File: src/rtl/sd_sample_fetch.sv
// Streams the audio region off the SD card into the 1024-word sample buffer, one frame at a time (SD_SAMPLE_FETCH_LOOP_EN: wrap and replay forever).
// Latency: sd_rd one cycle after sd_ready is seen; each sample is written the cycle after its odd byte's strobe edge.
// Backpressure: waits on sd_ready before every sector and parks in FRAME_FULL until frame_ack.
module sd_sample_fetch #(
  parameter int START_SECTOR = 0,
  parameter int NUM_SECTORS  = 4096
) (
  input  logic        clock,
  input  logic        reset,
  input  logic        start,
  input  logic        sd_ready,
  input  logic        sd_byte_available,
  input  logic [7:0]  sd_dout,
  output logic        sd_rd,
  output logic [31:0] sd_adr,
  output logic        buf_en,
  output logic        buf_we,
  output logic [9:0]  buf_addr,
  output logic [15:0] buf_din,
  output logic        frame_ready,
  input  logic        frame_ack,
  output logic        busy,
  output logic        done
);

  localparam int SW = $clog2(NUM_SECTORS + 1);

  typedef enum logic [2:0] {IDLE, WAIT_RDY, ISSUE, READ, FRAME_FULL, DONE} state_t;

  state_t        state, state_nxt;
  logic [SW-1:0] sector;
  logic [9:0]    word_addr;
  logic [8:0]    byte_cnt;
  logic [7:0]    lo_byte;
  logic          bav_q;
  logic          byte_edge;
  logic          sector_end;
  logic          last_sector;

  // A strobe held high for several cycles is still one byte.
  assign byte_edge   = (state == READ) && sd_byte_available && !bav_q;
  assign sector_end  = byte_edge && (byte_cnt == 9'd511);
  assign last_sector = (sector == SW'(NUM_SECTORS));

  always_ff @(posedge clock) begin
    if (reset) state <= IDLE;
    else       state <= state_nxt;
  end

  always_comb begin
    state_nxt   = state;
    sd_rd       = 1'b0;
    frame_ready = 1'b0;
    busy        = 1'b1;
    done        = 1'b0;
    case (state)
      IDLE: begin
        busy = 1'b0;
        if (start) state_nxt = WAIT_RDY;
      end
      WAIT_RDY: begin
        if (sd_ready) state_nxt = ISSUE;
      end
      ISSUE: begin
        sd_rd     = 1'b1;
        state_nxt = READ;
      end
      READ: begin
        // The frame is full exactly when this byte's word lands in the last slot.
        if (sector_end) state_nxt = (word_addr == 10'd1023) ? FRAME_FULL : WAIT_RDY;
      end
      FRAME_FULL: begin
        frame_ready = 1'b1;
        if (frame_ack) begin
`ifdef SD_SAMPLE_FETCH_LOOP_EN
          state_nxt = WAIT_RDY;
`else
          state_nxt = last_sector ? DONE : WAIT_RDY;
`endif
        end
      end
      DONE: begin
        busy = 1'b0;
        done = 1'b1;
        if (start) state_nxt = IDLE;
      end
      default: state_nxt = IDLE;
    endcase
  end

  always_ff @(posedge clock) begin
    if (reset) begin
      sector    <= '0;
      word_addr <= '0;
      byte_cnt  <= '0;
      lo_byte   <= '0;
      bav_q     <= 1'b0;
      sd_adr    <= '0;
      buf_en    <= 1'b0;
      buf_we    <= 1'b0;
      buf_addr  <= '0;
      buf_din   <= '0;
    end else begin
      bav_q  <= sd_byte_available;
      buf_en <= 1'b0;
      buf_we <= 1'b0;

      if (state == IDLE && start) begin
        sector    <= '0;
        word_addr <= '0;
        byte_cnt  <= '0;
      end

      if (state == WAIT_RDY && sd_ready)
        sd_adr <= (32'(START_SECTOR) + 32'(sector)) << 9;

      if (byte_edge) begin
        byte_cnt <= byte_cnt + 9'd1;
        if (!byte_cnt[0]) begin
          lo_byte <= sd_dout;
        end else begin
          buf_en    <= 1'b1;
          buf_we    <= 1'b1;
          buf_din   <= {sd_dout, lo_byte};
          buf_addr  <= word_addr;
          word_addr <= word_addr + 10'd1;
        end
        if (sector_end) sector <= sector + SW'(1);
      end

`ifdef SD_SAMPLE_FETCH_LOOP_EN
      if (state == FRAME_FULL && frame_ack && last_sector) sector <= '0;
`endif
    end
  end

endmodule

File: config.mk
export PLATFORM = ihp-sg13g2
export DESIGN_NAME = sd_sample_fetch
export DESIGN_NICKNAME = d
export VERILOG_FILES = /design/src/rtl/sd_sample_fetch.sv
export SDC_FILE = /design/constraint.sdc
export NUM_CORES = 1
export LEC_CHECK = 0
export ABC_AREA = 1
export BUFFER_PORTS_ARGS = -buffer_cell sg13g2_buf_4
export CAP_MARGIN = 10
export CORE_ASPECT_RATIO = 0.5
export CORE_MARGIN = 17
export CORE_UTILIZATION = 50
export DETAILED_ROUTE_END_ITERATION = 6
export GPL_ROUTABILITY_DRIVEN = 1
export GPL_TIMING_DRIVEN = 0
export PLACE_DENSITY = 0.74
export SYNTH_ARGS = -nofsm -noshare
export SYNTH_HDL_FRONTEND = slang
export SYNTH_SLANG_ARGS = --single-unit
File: constraint.sdc
create_clock -name clock -period 1.5 [get_ports clock]
set_input_delay 0.3 -clock clock [delete_from_list [all_inputs] [get_ports clock]]
set_output_delay 0.3 -clock clock [all_outputs]
set_load 0.01 [all_outputs]
-- Yosys cells after proc, flatten, opt, wreduce, memory -nomap -nowiden
Cells that the tools add are included.
- flip-flop bits (word level): 84
- bits in writable memories: 0
- bits in latches: 0
- bits in read-only memories: 0
- word-level logic and storage cells: 62
- memories kept: 0
- output and inout bits: 64
- input bits: 14
- eq/ne operators: 13
- add/sub/neg operators: 3
- div/mod/pow operators: 0
- shift operators: 0
- multipliers: 0
- reductions and logical operators: 13
- $lt $le $gt $ge: 0
- muxes and demuxes: 21
- bitwise operators: 2
- operators by type and width (operator ; number):
    2-to-1 mux 13 bit ; 3
    2-to-1 mux 10 bit ; 3
    2-to-1 mux 3 bit ; 7
    2-to-1 mux 9 bit ; 2
    case mux 3 bit (6 select lines) ; 1
    adder 13 x 1 -> 13 bit, second input constant ; 1
    equality test 13 bit, second input constant ; 1
    adder 10 x 1 -> 10 bit, second input constant ; 1
    equality test 10 bit, second input constant ; 1
    != test 2 bit, second input constant ; 5
    adder 9 x 1 -> 9 bit, second input constant ; 1
    equality test 9 bit, second input constant ; 1
    equality test 3 x 2 -> 1 bit, second input constant ; 2
    equality test 3 bit, second input constant ; 2
    logical AND 1 bit ; 5
    2-to-1 mux 1 bit ; 5
    AND reduction 5 bit ; 1
    AND reduction 2 bit ; 2
    OR reduction 2 bit ; 2
    equality test 3 x 1 -> 1 bit, second input constant ; 1
    logical NOT 3 bit ; 1
    inverter 1 bit ; 2
    nonzero test 2 bit ; 1
    logical NOT 1 bit ; 1

-- Depth between registers and ports, before layout
Gate-level depths: netlist of run 1.
- depth in word-level cells: 6
- depth in mapped cells: 16
- gate-level depth less buffers: 15

-- Least setup slack after synthesis of run 1
Ideal clock, no wire load.
- path kind: in2reg
- from: in sd_byte_available
- to: reg sector[12]
- library setup time: 0.121 ns
- buffers on the path: 0
- data required time: 1.379 ns
- arrival: 1.349 ns
- path slack: 0.030 ns
- stages: 9
- cells stage by stage: nand2b_1 -> nor3_2 -> nand4_1 -> nor3_2 -> nand4_1 -> nor3_2 -> nand3_1 -> nand2_1 -> nor2b_1
- word-level cells in the longest chain between the ends: 5
- RTL lines (what ; RTL line ; source):
    from (decl) ; 12 ; input logic sd_byte_available,
    logical AND 1 bit * (2 in a row) ; 41 ; assign byte_edge = (state == READ) && sd_byte_available && !bav_q;
    logical AND 1 bit ; 42 ; assign sector_end = byte_edge && (byte_cnt == 9'd511);
    2-to-1 mux 13 bit ; 128 ; if (sector_end) sector <= sector + SW'(1);
    2-to-1 mux 13 bit * ; 117 ; if (byte_edge) begin
    to (signal assigned) ; 128 ;
    to (decl) ; 31 ; logic [SW-1:0] sector;
Mark *: on every way between the ends. The rest lies on a longest branch, timed or not.
A chain may end at the register's enable or synchronous reset.

-- Worst setup path after layout of run 1
- from: reg state[0]
- to: reg word_addr[2]
- word-level cells in the longest chain between the ends: 5
- elaborated cells on any way between the ends: 8
- classes of those cells: eq/ne: 1; mux: 3; reduce/logical: 4
- RTL lines (what ; RTL line ; source):
    from (decl) ; 30 ; state_t state, state_nxt;
    from (signal assigned) ; 47 ; else state <= state_nxt;
    logical NOT 3 bit ; 108 ; if (state == IDLE && start) begin
    logical AND 1 bit ; 108 ;
    2-to-1 mux 10 bit ; 108 ;
    2-to-1 mux 10 bit ; 119 ; if (!byte_cnt[0]) begin
    2-to-1 mux 10 bit * ; 117 ;
    to (signal assigned) ; 126 ; word_addr <= word_addr + 10'd1;
    to (decl) ; 32 ; logic [9:0] word_addr;
Marked as above.

==> flow_summary.yaml, run 1 <==
power:
  sw_frac_of_total_pct: 18.9
  ir_worst_vdd_mv: 21.2
  clkPwrFrac_pct: 37.5
  pwr-share-seq_pct: 52.0
  p_total_mw: 6.26
  p_leak_nw: 266
  power_switching_mw: 1.18
  p_per_area_mw_per_mm2: 618
  power_frac_comb_pct: 10.5
  power.internal_mw: 5.08
cts:
  clockBufferDepth: 2
  cts_hold_buf: 0
  cts_tree: "done"
  clkSinkCount: 84
  cts_max_level: 4
  numCtsBuffers: 17
  clockRootBuffer: "buf_8"
  cts.clk_slew.worst_paths_ns: 0.03
  clk_latency_ns: 0.30
cells_and_area:
  finalNonFillerCells: 699
  nNetsFinal: 703
  synthToLayoutAreaGrowth_pct: 43.8
  diodes: 0
  drive_gt1_share_pct: 20.3
  n_fill_cell: 601
  final_core_util_pct: 76.3
  multi_input_area_mm2: 0.00238
  regArea_mm2: 0.00412
timing:
  drv_fanout: 1
  timing.final.crit_share_pct: 105
  fin_crit_ns: 1.57
  rsz0062_at_grt: "true"
  finalSetupViolCount: 9
  finClkSkew_ns: 0.00818
  relSlewSlack_pct: 88.6
  hold_viol_final: 0
  max_freq_ghz: 0.636
  worst_pin_slew_ns: 0.286
  slew_viol_final: 0
  final.setup.tns_ns: -0.341
  worst_slack_ns: -0.0714
synthesis:
  yosys.area_share.simple_pct: 16.2
  synth-seq-cells: 84
  seq_area_frac_synth_pct: 58.4
  yosys_warnings: 1
  synthMuxAreaShare_pct: 0
  synth_compound_area_share_pct: 15.9
  synth.largest_area_cell: "dfrbpq_1"
  syn_avg_cell_area_um2: 15.9
  postSynthCellCount: 443
  synth_comb_area_leader: "simple AND/OR/NAND/NOR gates"
  yosysUniqueCellTypes: 23
  synthTopCellsByArea: "dfrbpq_1 (58%), a21oi_1 (8.9%), o21ai_1 (6.4%)"
  synthXorXnorAreaFrac_pct: 0
  syn_area_mm2: 0.00705
  synth_top_area_share_pct: 58.4
floorplan:
  core-area_mm2: 0.0133
  taps: 0
  start_util_pct: 53.0
  fp.dieArea_mm2: 0.0238
  ioPinCount: 78
  rows: 21
  die_w_um: 202
  die_h_um: 118
place:
  gp_congestion: 0.526
  dp_cells: 620
  io_buffer_count: 58
  dp_hpwl_mm: 10.9
global_routing:
  grt_pass1_vias: 3545
  grt_pass1_wl_mm: 23.4
  grtUsageTotal_pct: 8.66
  antenna_found_initial: 0
  grt-ovfl-total: 0
  grt_max_degree: 17
hold_path:
  hold_path_class: "input port to flip-flop"
  worstHoldStart: "sd_byte_available"
route:
  drc: 0
  vias: 3493
  wl_metal3_mm: 6.98
  metal4RoutedLength_um: 367
  via_per_inst: 5.00
  drt-initial-drc-count: 126
  routedWlPerCell_um: 21.7
  drt_wl_total_mm: 15.2
  drt-metal2-wl_mm: 7.83
  antenna_left: 0
  top_layer_used: "Metal5"
  first_pass_iters: 4
worst_setup_path:
  crit_start: "state[0]$_SDFFE_PP0P_"
  crit_path_end_kind: "flip-flop"
  cp-start-kind: "flip-flop"
  critPathKind: "flip-flop to flip-flop"
  crit_required_ns: 1.67
  arrival_ns: 1.74
  cp_max_fo: 4
  r2r-start: "state[0]$_SDFFE_PP0P_"
outcome:
  violations: "max-fanout violations, negative setup slack"
  status: "finished with violations"
job:
  maxCapViolations: 0
==> repair_timing <==
action	in CTS	in global routing
resized for setup	20	38
setup buffers	37	26
endpoints found under the hold margin	0	0
pin swaps	16	24
endpoints found under the setup margin	50	48
==> routing by layer <==
| metal | vias to the layer above | global-route usage, % |
|---|---|---|
| Metal3 | 68 | 14.4 |
| Metal5 | - | 0 |
| Metal2 | 1513 | 20.9 |
| Metal1 | 1910 | - |
| Metal4 | 2 | 0.250 |
==> cells in the final DEF (no fill, tap or decap), drive strengths merged <==
cell type	n
nor2	34
tielo	19
nand4	5
nand2b	4
dfrbpq	84
buf	180
a21oi	69
nand2	34
and3	3
a22oi	4
nor3	28
tiehi	84
inv	79
nand3	10
nor4	4
nor2b	8
o21ai	50
==> worst paths after layout <==
path / endpoint / slack, ns / cells after the start
worst max-delay path: word_addr[2]$_SDFF_PP0_ / -0.07 / 18
worst min register to register: sd_adr[17]$_SDFFE_PP0P_ / 0.29 / 2
worst min-delay path: bav_q$_SDFF_PP0_ / 0.16 / 2
worst max register to register: word_addr[2]$_SDFF_PP0_ / -0.07 / 18
==> per-stage QoR <==
step | hold WS, ns | setup WS (ns) | cell area (um^2)
finish | 0.159 | -0.0714 | 10100
floorplan | 0.269 | 0.0303 | 7780
global route | 0.145 | -0.243 | 10100
global placement | 0.278 | -0.223 | 8630
CTS | 0.151 | -0.0711 | 9880
detailed placement | 0.282 | -0.426 | 8760
==> critical path, stage by stage (launching register included) <==
cell	delay, ns
dfrbpq_2	0.20
nand3_1	0.11
buf_2	0.11
nor2_2	0.07
inv_2	0.04
nor2_2	0.08
buf_8	0.09
nand2_2	0.06
nor2_2	0.08
nand2_2	0.06
buf_1	0.07
buf_1	0.06
buf_1	0.06
buf_1	0.07
buf_1	0.07
buf_1	0.06
buf_2	0.08
nand2_2	0.04
a21oi_2	0.03
==> cells by family after synthesis <==
family / Yosys count
buffers and inverters: 104
and+or+nand+nor: 130
DFF: 84
other: 2
AOI/OAI and AO/OA: 123
==> final cells by class <==
| type | count | area share (%) |
|---|---|---|
| tie | 103 | 7.37 |
| buffer | 36 | 2.61 |
| sequential | 84 | 40.7 |
| clock inverter | 12 | 0.644 |
| multi-input combinational | 253 | 23.5 |
| timing repair buffer | 127 | 14.0 |
| inverter | 67 | 3.78 |
| clock buffer | 17 | 7.39 |
==> power groups by stage <==
stage / clock, mW / sequential, mW / combinational, mW
floorplan: 0 / 3.28 / 0.311
CTS: 2.37 / 3.26 / 0.611
global placement: 0 / 3.27 / 0.563
detailed placement: 0 / 3.28 / 0.587
finish: 2.35 / 3.26 / 0.658
global route: 2.47 / 3.27 / 0.735
==> synth_stat cells (all sizes together) <==
library cell	number
nor2	34
a22oi	4
a21oi	69
nand4	5
inv	67
tiehi	1
dfrbpq	84
nor3	28
buf	37
nor2b	8
nand2b	4
nand2	34
nand3	10
nor4	4
and3	3
tielo	1
o21ai	50
==> flip-flops by register name (all words and copies together) (netlist names) <==
register   cells
buf_din       16
sd_adr        13
sector        13
buf_addr      10
word_addr     10
byte_cnt       9
lo_byte        8
state          3
bav_q          1
buf_we         1
Power figures use the tool's default switching activity.
==> run 2: changes to the inputs <==
CORE_UTILIZATION = 51   (was 50)
CTS_BUF_LIST = sg13g2_buf_8   (was default)
PLACE_DENSITY = 0.75   (was 0.74)
TNS_END_PERCENT = 1   (was default)
==> flow_summary.yaml, run 2 (same netlist as run 1, synthesis figures left out) <==
cts:
  clk_latency_ns: 0.23
  cts_max_level: 4
  clkSinkCount: 84
  clockRootBuffer: "buf_8"
  numCtsBuffers: 17
  cts_hold_buf: 0
  clockBufferDepth: 2
  cts.clk_slew.worst_paths_ns: 0.03
  cts_tree: "done"
route:
  drt-initial-drc-count: 154
  via_per_inst: 5.08
  vias: 3422
  antenna_left: 0
  drt-metal2-wl_mm: 7.03
  drc: 0
  wl_metal3_mm: 7.01
  metal4RoutedLength_um: 280
  first_pass_iters: 4
  routedWlPerCell_um: 21.3
  drt_wl_total_mm: 14.3
power:
  p_leak_nw: 275
  p_per_area_mw_per_mm2: 559
  ir_worst_vdd_mv: 7.73
cells_and_area:
  largest_register_ffs: 16
  stdcell_area_mm2: 0.00953
  synthToLayoutAreaGrowth_pct: 35.1
  layout_commonest_cell: "tiehi"
  diodes: 0
  drive_gt1_share_pct: 17.7
  top_register: "buf_din"
  nNetsFinal: 677
  largest_registers: "buf_din x16, sd_adr x13, sector x13"
  final_cell_mix: "tiehi (84), dfrbpq_1 (79), inv_1 (74)"
worst_setup_path:
  r2r-start: "state[2]$_SDFFE_PP0P_"
  crit_top_cell: "nor2_2"
  cp-start-kind: "flip-flop"
  cp_max_fo: 8
  cp_top_family: "simple AND/OR/NAND/NOR gates"
  crit_start: "state[2]$_SDFFE_PP0P_"
  worstPathCellList: "inv_4 > nand3_1 > nor2_2 > inv_2 > nor2_2 > buf_8 > buf_16 > nand2_2 > nor2_2 > nand2_2 > nor2_2 > inv_2 > nor2_2 > nand2_2 > buf_1 > inv_1 > a21oi_1 > nor3_1"
  crit_path_end_kind: "flip-flop"
  arrival_ns: 1.69
  crit_required_ns: 1.60
  critPathKind: "flip-flop to flip-flop"
  critical_path.slowest_cell: "dfrbpq_2"
  cp.buffers_inverters: 7
  slowest_delay_ns: 0.19
floorplan:
  die_w_um: 200
  core-area_mm2: 0.0131
  start_util_pct: 53.6
  fp.dieArea_mm2: 0.0235
  ioPinCount: 78
  taps: 0
  die_h_um: 117
  rows: 21
timing:
  finalSetupViolCount: 12
  rsz0062_at_grt: "true"
  worst_slack_ns: -0.0893
  finClkSkew_ns: 0.00873
  max_freq_ghz: 0.629
  worst_pin_slew_ns: 0.329
  timing.final.crit_share_pct: 106
  hold_viol_final: 0
  relSlewSlack_pct: 86.9
  whs_ns: 0.223
  slew_viol_final: 0
  fin_crit_ns: 1.59
  final.setup.tns_ns: -0.594
  drv_fanout: 1
outcome:
  status: "finished with violations"
  violations: "max-fanout violations, negative setup slack"
place:
  place_area_mm2: 0.00876
  gp_congestion: 0.531
  io_buffer_count: 58
  dp_hpwl_mm: 10.8
hold_path:
  hold_path_class: "input port to flip-flop"
  worstHoldStart: "sd_byte_available"
global_routing:
  grt_pass1_vias: 3613
  grt-ovfl-total: 0
  antenna_found_initial: 0
  grt_pass1_wl_mm: 22.6
  grt_max_degree: 17
  grtUsageTotal_pct: 8.48
job:
  maxCapViolations: 0
-- run 2: cell count changes in the layout (fill, tap and decap cells not counted), moves of 4 or more --
cell | previous run | this run
a21oi_2 | 5 | 1
buf_8 | 4 | 18
buf_2 | 12 | 4
buf_1 | 88 | 73
a21oi_1 | 64 | 68
buf_16 | 16 | 1
-- run 2: metal layers --
metal	share of wire (%)	GRT usage (%)	vias to the layer above
Metal5	0	0	-
Metal3	49	15.0	52
Metal1	-	-	1852
Metal2	49	19.3	1518
Metal4	2.0	0.0568	0
-- run 2: power breakdown --
group | internal (mW) | switching, mW
combinational | 0.236 | 0.381
clock | 0.849 | 0.604
sequential | 3.21 | 0.0456
-- run 2: what timing repair did --
| action | 4_1_cts | 5_1_grt |
|---|---|---|
| endpoints found under the setup margin | 49 | 34 |
| resized for setup | 13 | 18 |
| pin swaps | 12 | 12 |
| setup buffers | 17 | 7 |
-- run 2: final timing paths --
check	end	slack (ns)	cells after the start
max	word_addr[6]$_SDFF_PP0_	-0.09	18
min reg2reg	sd_adr[20]$_SDFFE_PP0P_	0.29	2
max reg2reg	word_addr[6]$_SDFF_PP0_	-0.09	18
min	bav_q$_SDFF_PP0_	0.22	2
-- run 2: worst reg2reg max path, stage delays in order (launching register included) --
cell      delay (ns)
dfrbpq_2        0.19
inv_4           0.03
nand3_1         0.16
nor2_2          0.12
inv_2           0.05
nor2_2          0.07
buf_8           0.09
buf_16          0.07
nand2_2         0.05
nor2_2          0.07
nand2_2         0.06
nor2_2          0.07
inv_2           0.05
nor2_2          0.07
nand2_2         0.08
buf_1           0.08
inv_1           0.04
a21oi_1         0.03
nor3_1          0.08
-- run 2: layout make-up --
cell class,count,area [um^2]
Fill cell,645,3620
Multi-Input combinational cell,253,2340
Buffer,37,285
Sequential cell,84,4120
Tie cell,103,748
Clock buffer,17,401
Clock inverter,12,65.3
Timing Repair Buffer,100,1190
Inverter,67,377
-- run 2: stage by stage --
stage | util (%) | total power, mW | std cells | setup WS, ns
after floorplan | - | 3.60 | 544 | 0.0303
after global placement | 65.6 | 3.84 | 602 | -0.226
final | 72.5 | 5.32 | 673 | -0.0893
after global routing | 72.5 | 5.53 | 673 | -0.224
after CTS | 71.6 | 5.34 | 666 | -0.118
after detailed placement | 66.6 | 3.87 | 620 | -0.486
==> run 3: changes to the inputs <==
RECOVER_POWER = 25   (was default)
==> flow_summary.yaml, run 3 (same netlist as run 1, synthesis figures left out) <==
route:
  drt_wl_total_mm: 14.4
  via_per_inst: 5.13
  vias: 3451
  first_pass_iters: 4
  drt-initial-drc-count: 150
  antenna_left: 0
  drc: 0
  routedWlPerCell_um: 21.4
cells_and_area:
  top_register: "buf_din"
  largest_register_ffs: 16
  largest_registers: "buf_din x16, sd_adr x13, sector x13"
  final_cell_mix: "tiehi (84), buf_1 (80), dfrbpq_1 (79)"
  finalNonFillerCells: 673
  layout_commonest_cell: "tiehi"
  drive_gt1_share_pct: 13.5
  nNetsFinal: 677
  n_fill_cell: 650
  synthToLayoutAreaGrowth_pct: 34.4
  diodes: 0
cts:
  cts_tree: "done"
  clockBufferDepth: 2
  clk_latency_ns: 0.23
  cts_hold_buf: 0
  cts.clk_slew.worst_paths_ns: 0.03
  cts_max_level: 4
  clockRootBuffer: "buf_8"
  numCtsBuffers: 17
  clkSinkCount: 84
global_routing:
  grt_pass1_wl_mm: 22.6
  grt_max_degree: 17
  antenna_found_initial: 0
  grt_pass1_vias: 3613
  grt-ovfl-total: 0
  grtUsageTotal_pct: 8.48
timing:
  hold_viol_final: 0
  finClkSkew_ns: 0.00842
  worst_pin_slew_ns: 0.328
  drv_fanout: 1
  max_freq_ghz: 0.629
  rsz0062_at_grt: "true"
  whs_ns: 0.223
  worst_slack_ns: -0.0909
  slew_viol_final: 0
  finalSetupViolCount: 10
  final.setup.tns_ns: -0.550
  timing.final.crit_share_pct: 106
  fin_crit_ns: 1.59
  relSlewSlack_pct: 86.9
worst_setup_path:
  crit_path_end_kind: "flip-flop"
  critPathKind: "flip-flop to flip-flop"
  cp-start-kind: "flip-flop"
  cp_max_fo: 8
  crit_required_ns: 1.60
  arrival_ns: 1.69
  r2r_slack_ns: -0.09
floorplan:
  die_w_um: 200
  taps: 0
  fp.dieArea_mm2: 0.0235
  die_h_um: 117
  rows: 21
  core-area_mm2: 0.0131
  start_util_pct: 53.6
  ioPinCount: 78
job:
  maxCapViolations: 0
place:
  gp_congestion: 0.531
  dp_cells: 620
  dp_hpwl_mm: 10.8
  io_buffer_count: 58
  place_ws_ns: -0.486
hold_path:
  hold_path_class: "input port to flip-flop"
power:
  p_leak_nw: 272
  ir_worst_vdd_mv: 7.74
  p_per_area_mw_per_mm2: 560
outcome:
  status: "finished with violations"
  violations: "max-fanout violations, negative setup slack"
-- run 3: changes by cell type in the layout (fill, tap and decap cells not counted), sizes merged --
cell and change:
dlygate4sd2 +21, buf -21
-- run 3: final cells by class --
cell class / instances / area (um^2) / area share [%]
repair buffers: 100 / 1140 / 12.0
plain buffers: 37 / 285 / 3.01
flip-flops and latches: 84 / 4120 / 43.5
clock buffers: 17 / 401 / 4.23
inverters: 67 / 377 / 3.98
multi-input cells: 253 / 2340 / 24.6
tie cells: 103 / 748 / 7.89
clock inverters: 12 / 65.3 / 0.689
-- run 3: stage by stage --
| stage | utilization, % | total power [mW] | instance area, um^2 |
|---|---|---|---|
| after global placement | 65.6 | 3.84 | 8630 |
| after floorplan | - | 3.60 | 7780 |
| after detailed placement | 66.6 | 3.87 | 8760 |
| after CTS | 71.6 | 5.34 | 9410 |
| after global routing | 72.1 | 5.51 | 9480 |
| final | 72.1 | 5.30 | 9480 |
-- run 3: power by group --
part | switching (mW) | internal (mW) | total, mW
clock network | 0.605 | 0.849 | 1.45
registers | 0.0405 | 3.21 | 3.25
logic | 0.382 | 0.220 | 0.602
total | 1.03 | 4.28 | 5.30
-- run 3: routing by layer --
metal / GRT usage [%] / part of all wire, % / vias to the layer above / routed length [um]
Metal2: 19.3 / 49 / 1548 / 7070
Metal1: - / - / 1851 / -
Metal5: 0 / 0 / - / 0
Metal4: 0.0568 / 2.0 / 0 / 292
Metal3: 15.0 / 49 / 52 / 7060
-- run 3: critical path, cell delays in order (launching register included) --
cell and delay (ns):
dfrbpq_2 0.19, inv_4 0.03, nand3_1 0.16, nor2_2 0.11, inv_2 0.05, nor2_2 0.07
buf_8 0.09, buf_16 0.07, nand2_2 0.05, nor2_2 0.07, nand2_2 0.06, nor2_2 0.08
inv_2 0.05, nor2_2 0.07, nand2_2 0.08, buf_1 0.08, inv_1 0.04, a21oi_1 0.03
nor3_1 0.08
-- run 3: path summary, 6_finish.rpt --
path / depth (start not counted) / end / startpoint
setup / recovery: 18 / word_addr[6]$_SDFF_PP0_ / state[2]$_SDFFE_PP0P_
hold / removal: 2 / bav_q$_SDFF_PP0_ / sd_byte_available
setup reg to reg: 18 / word_addr[6]$_SDFF_PP0_ / state[2]$_SDFFE_PP0P_
hold reg to reg: 2 / sd_adr[20]$_SDFFE_PP0P_ / sd_adr[20]$_SDFFE_PP0P_
-- run 3: timing repair --
item | 4_1_cts | 5_1_grt
pin swaps | 12 | 12
endpoints found under the setup margin | 49 | 34
gates resized for setup | 13 | 18
setup buffers | 17 | 7
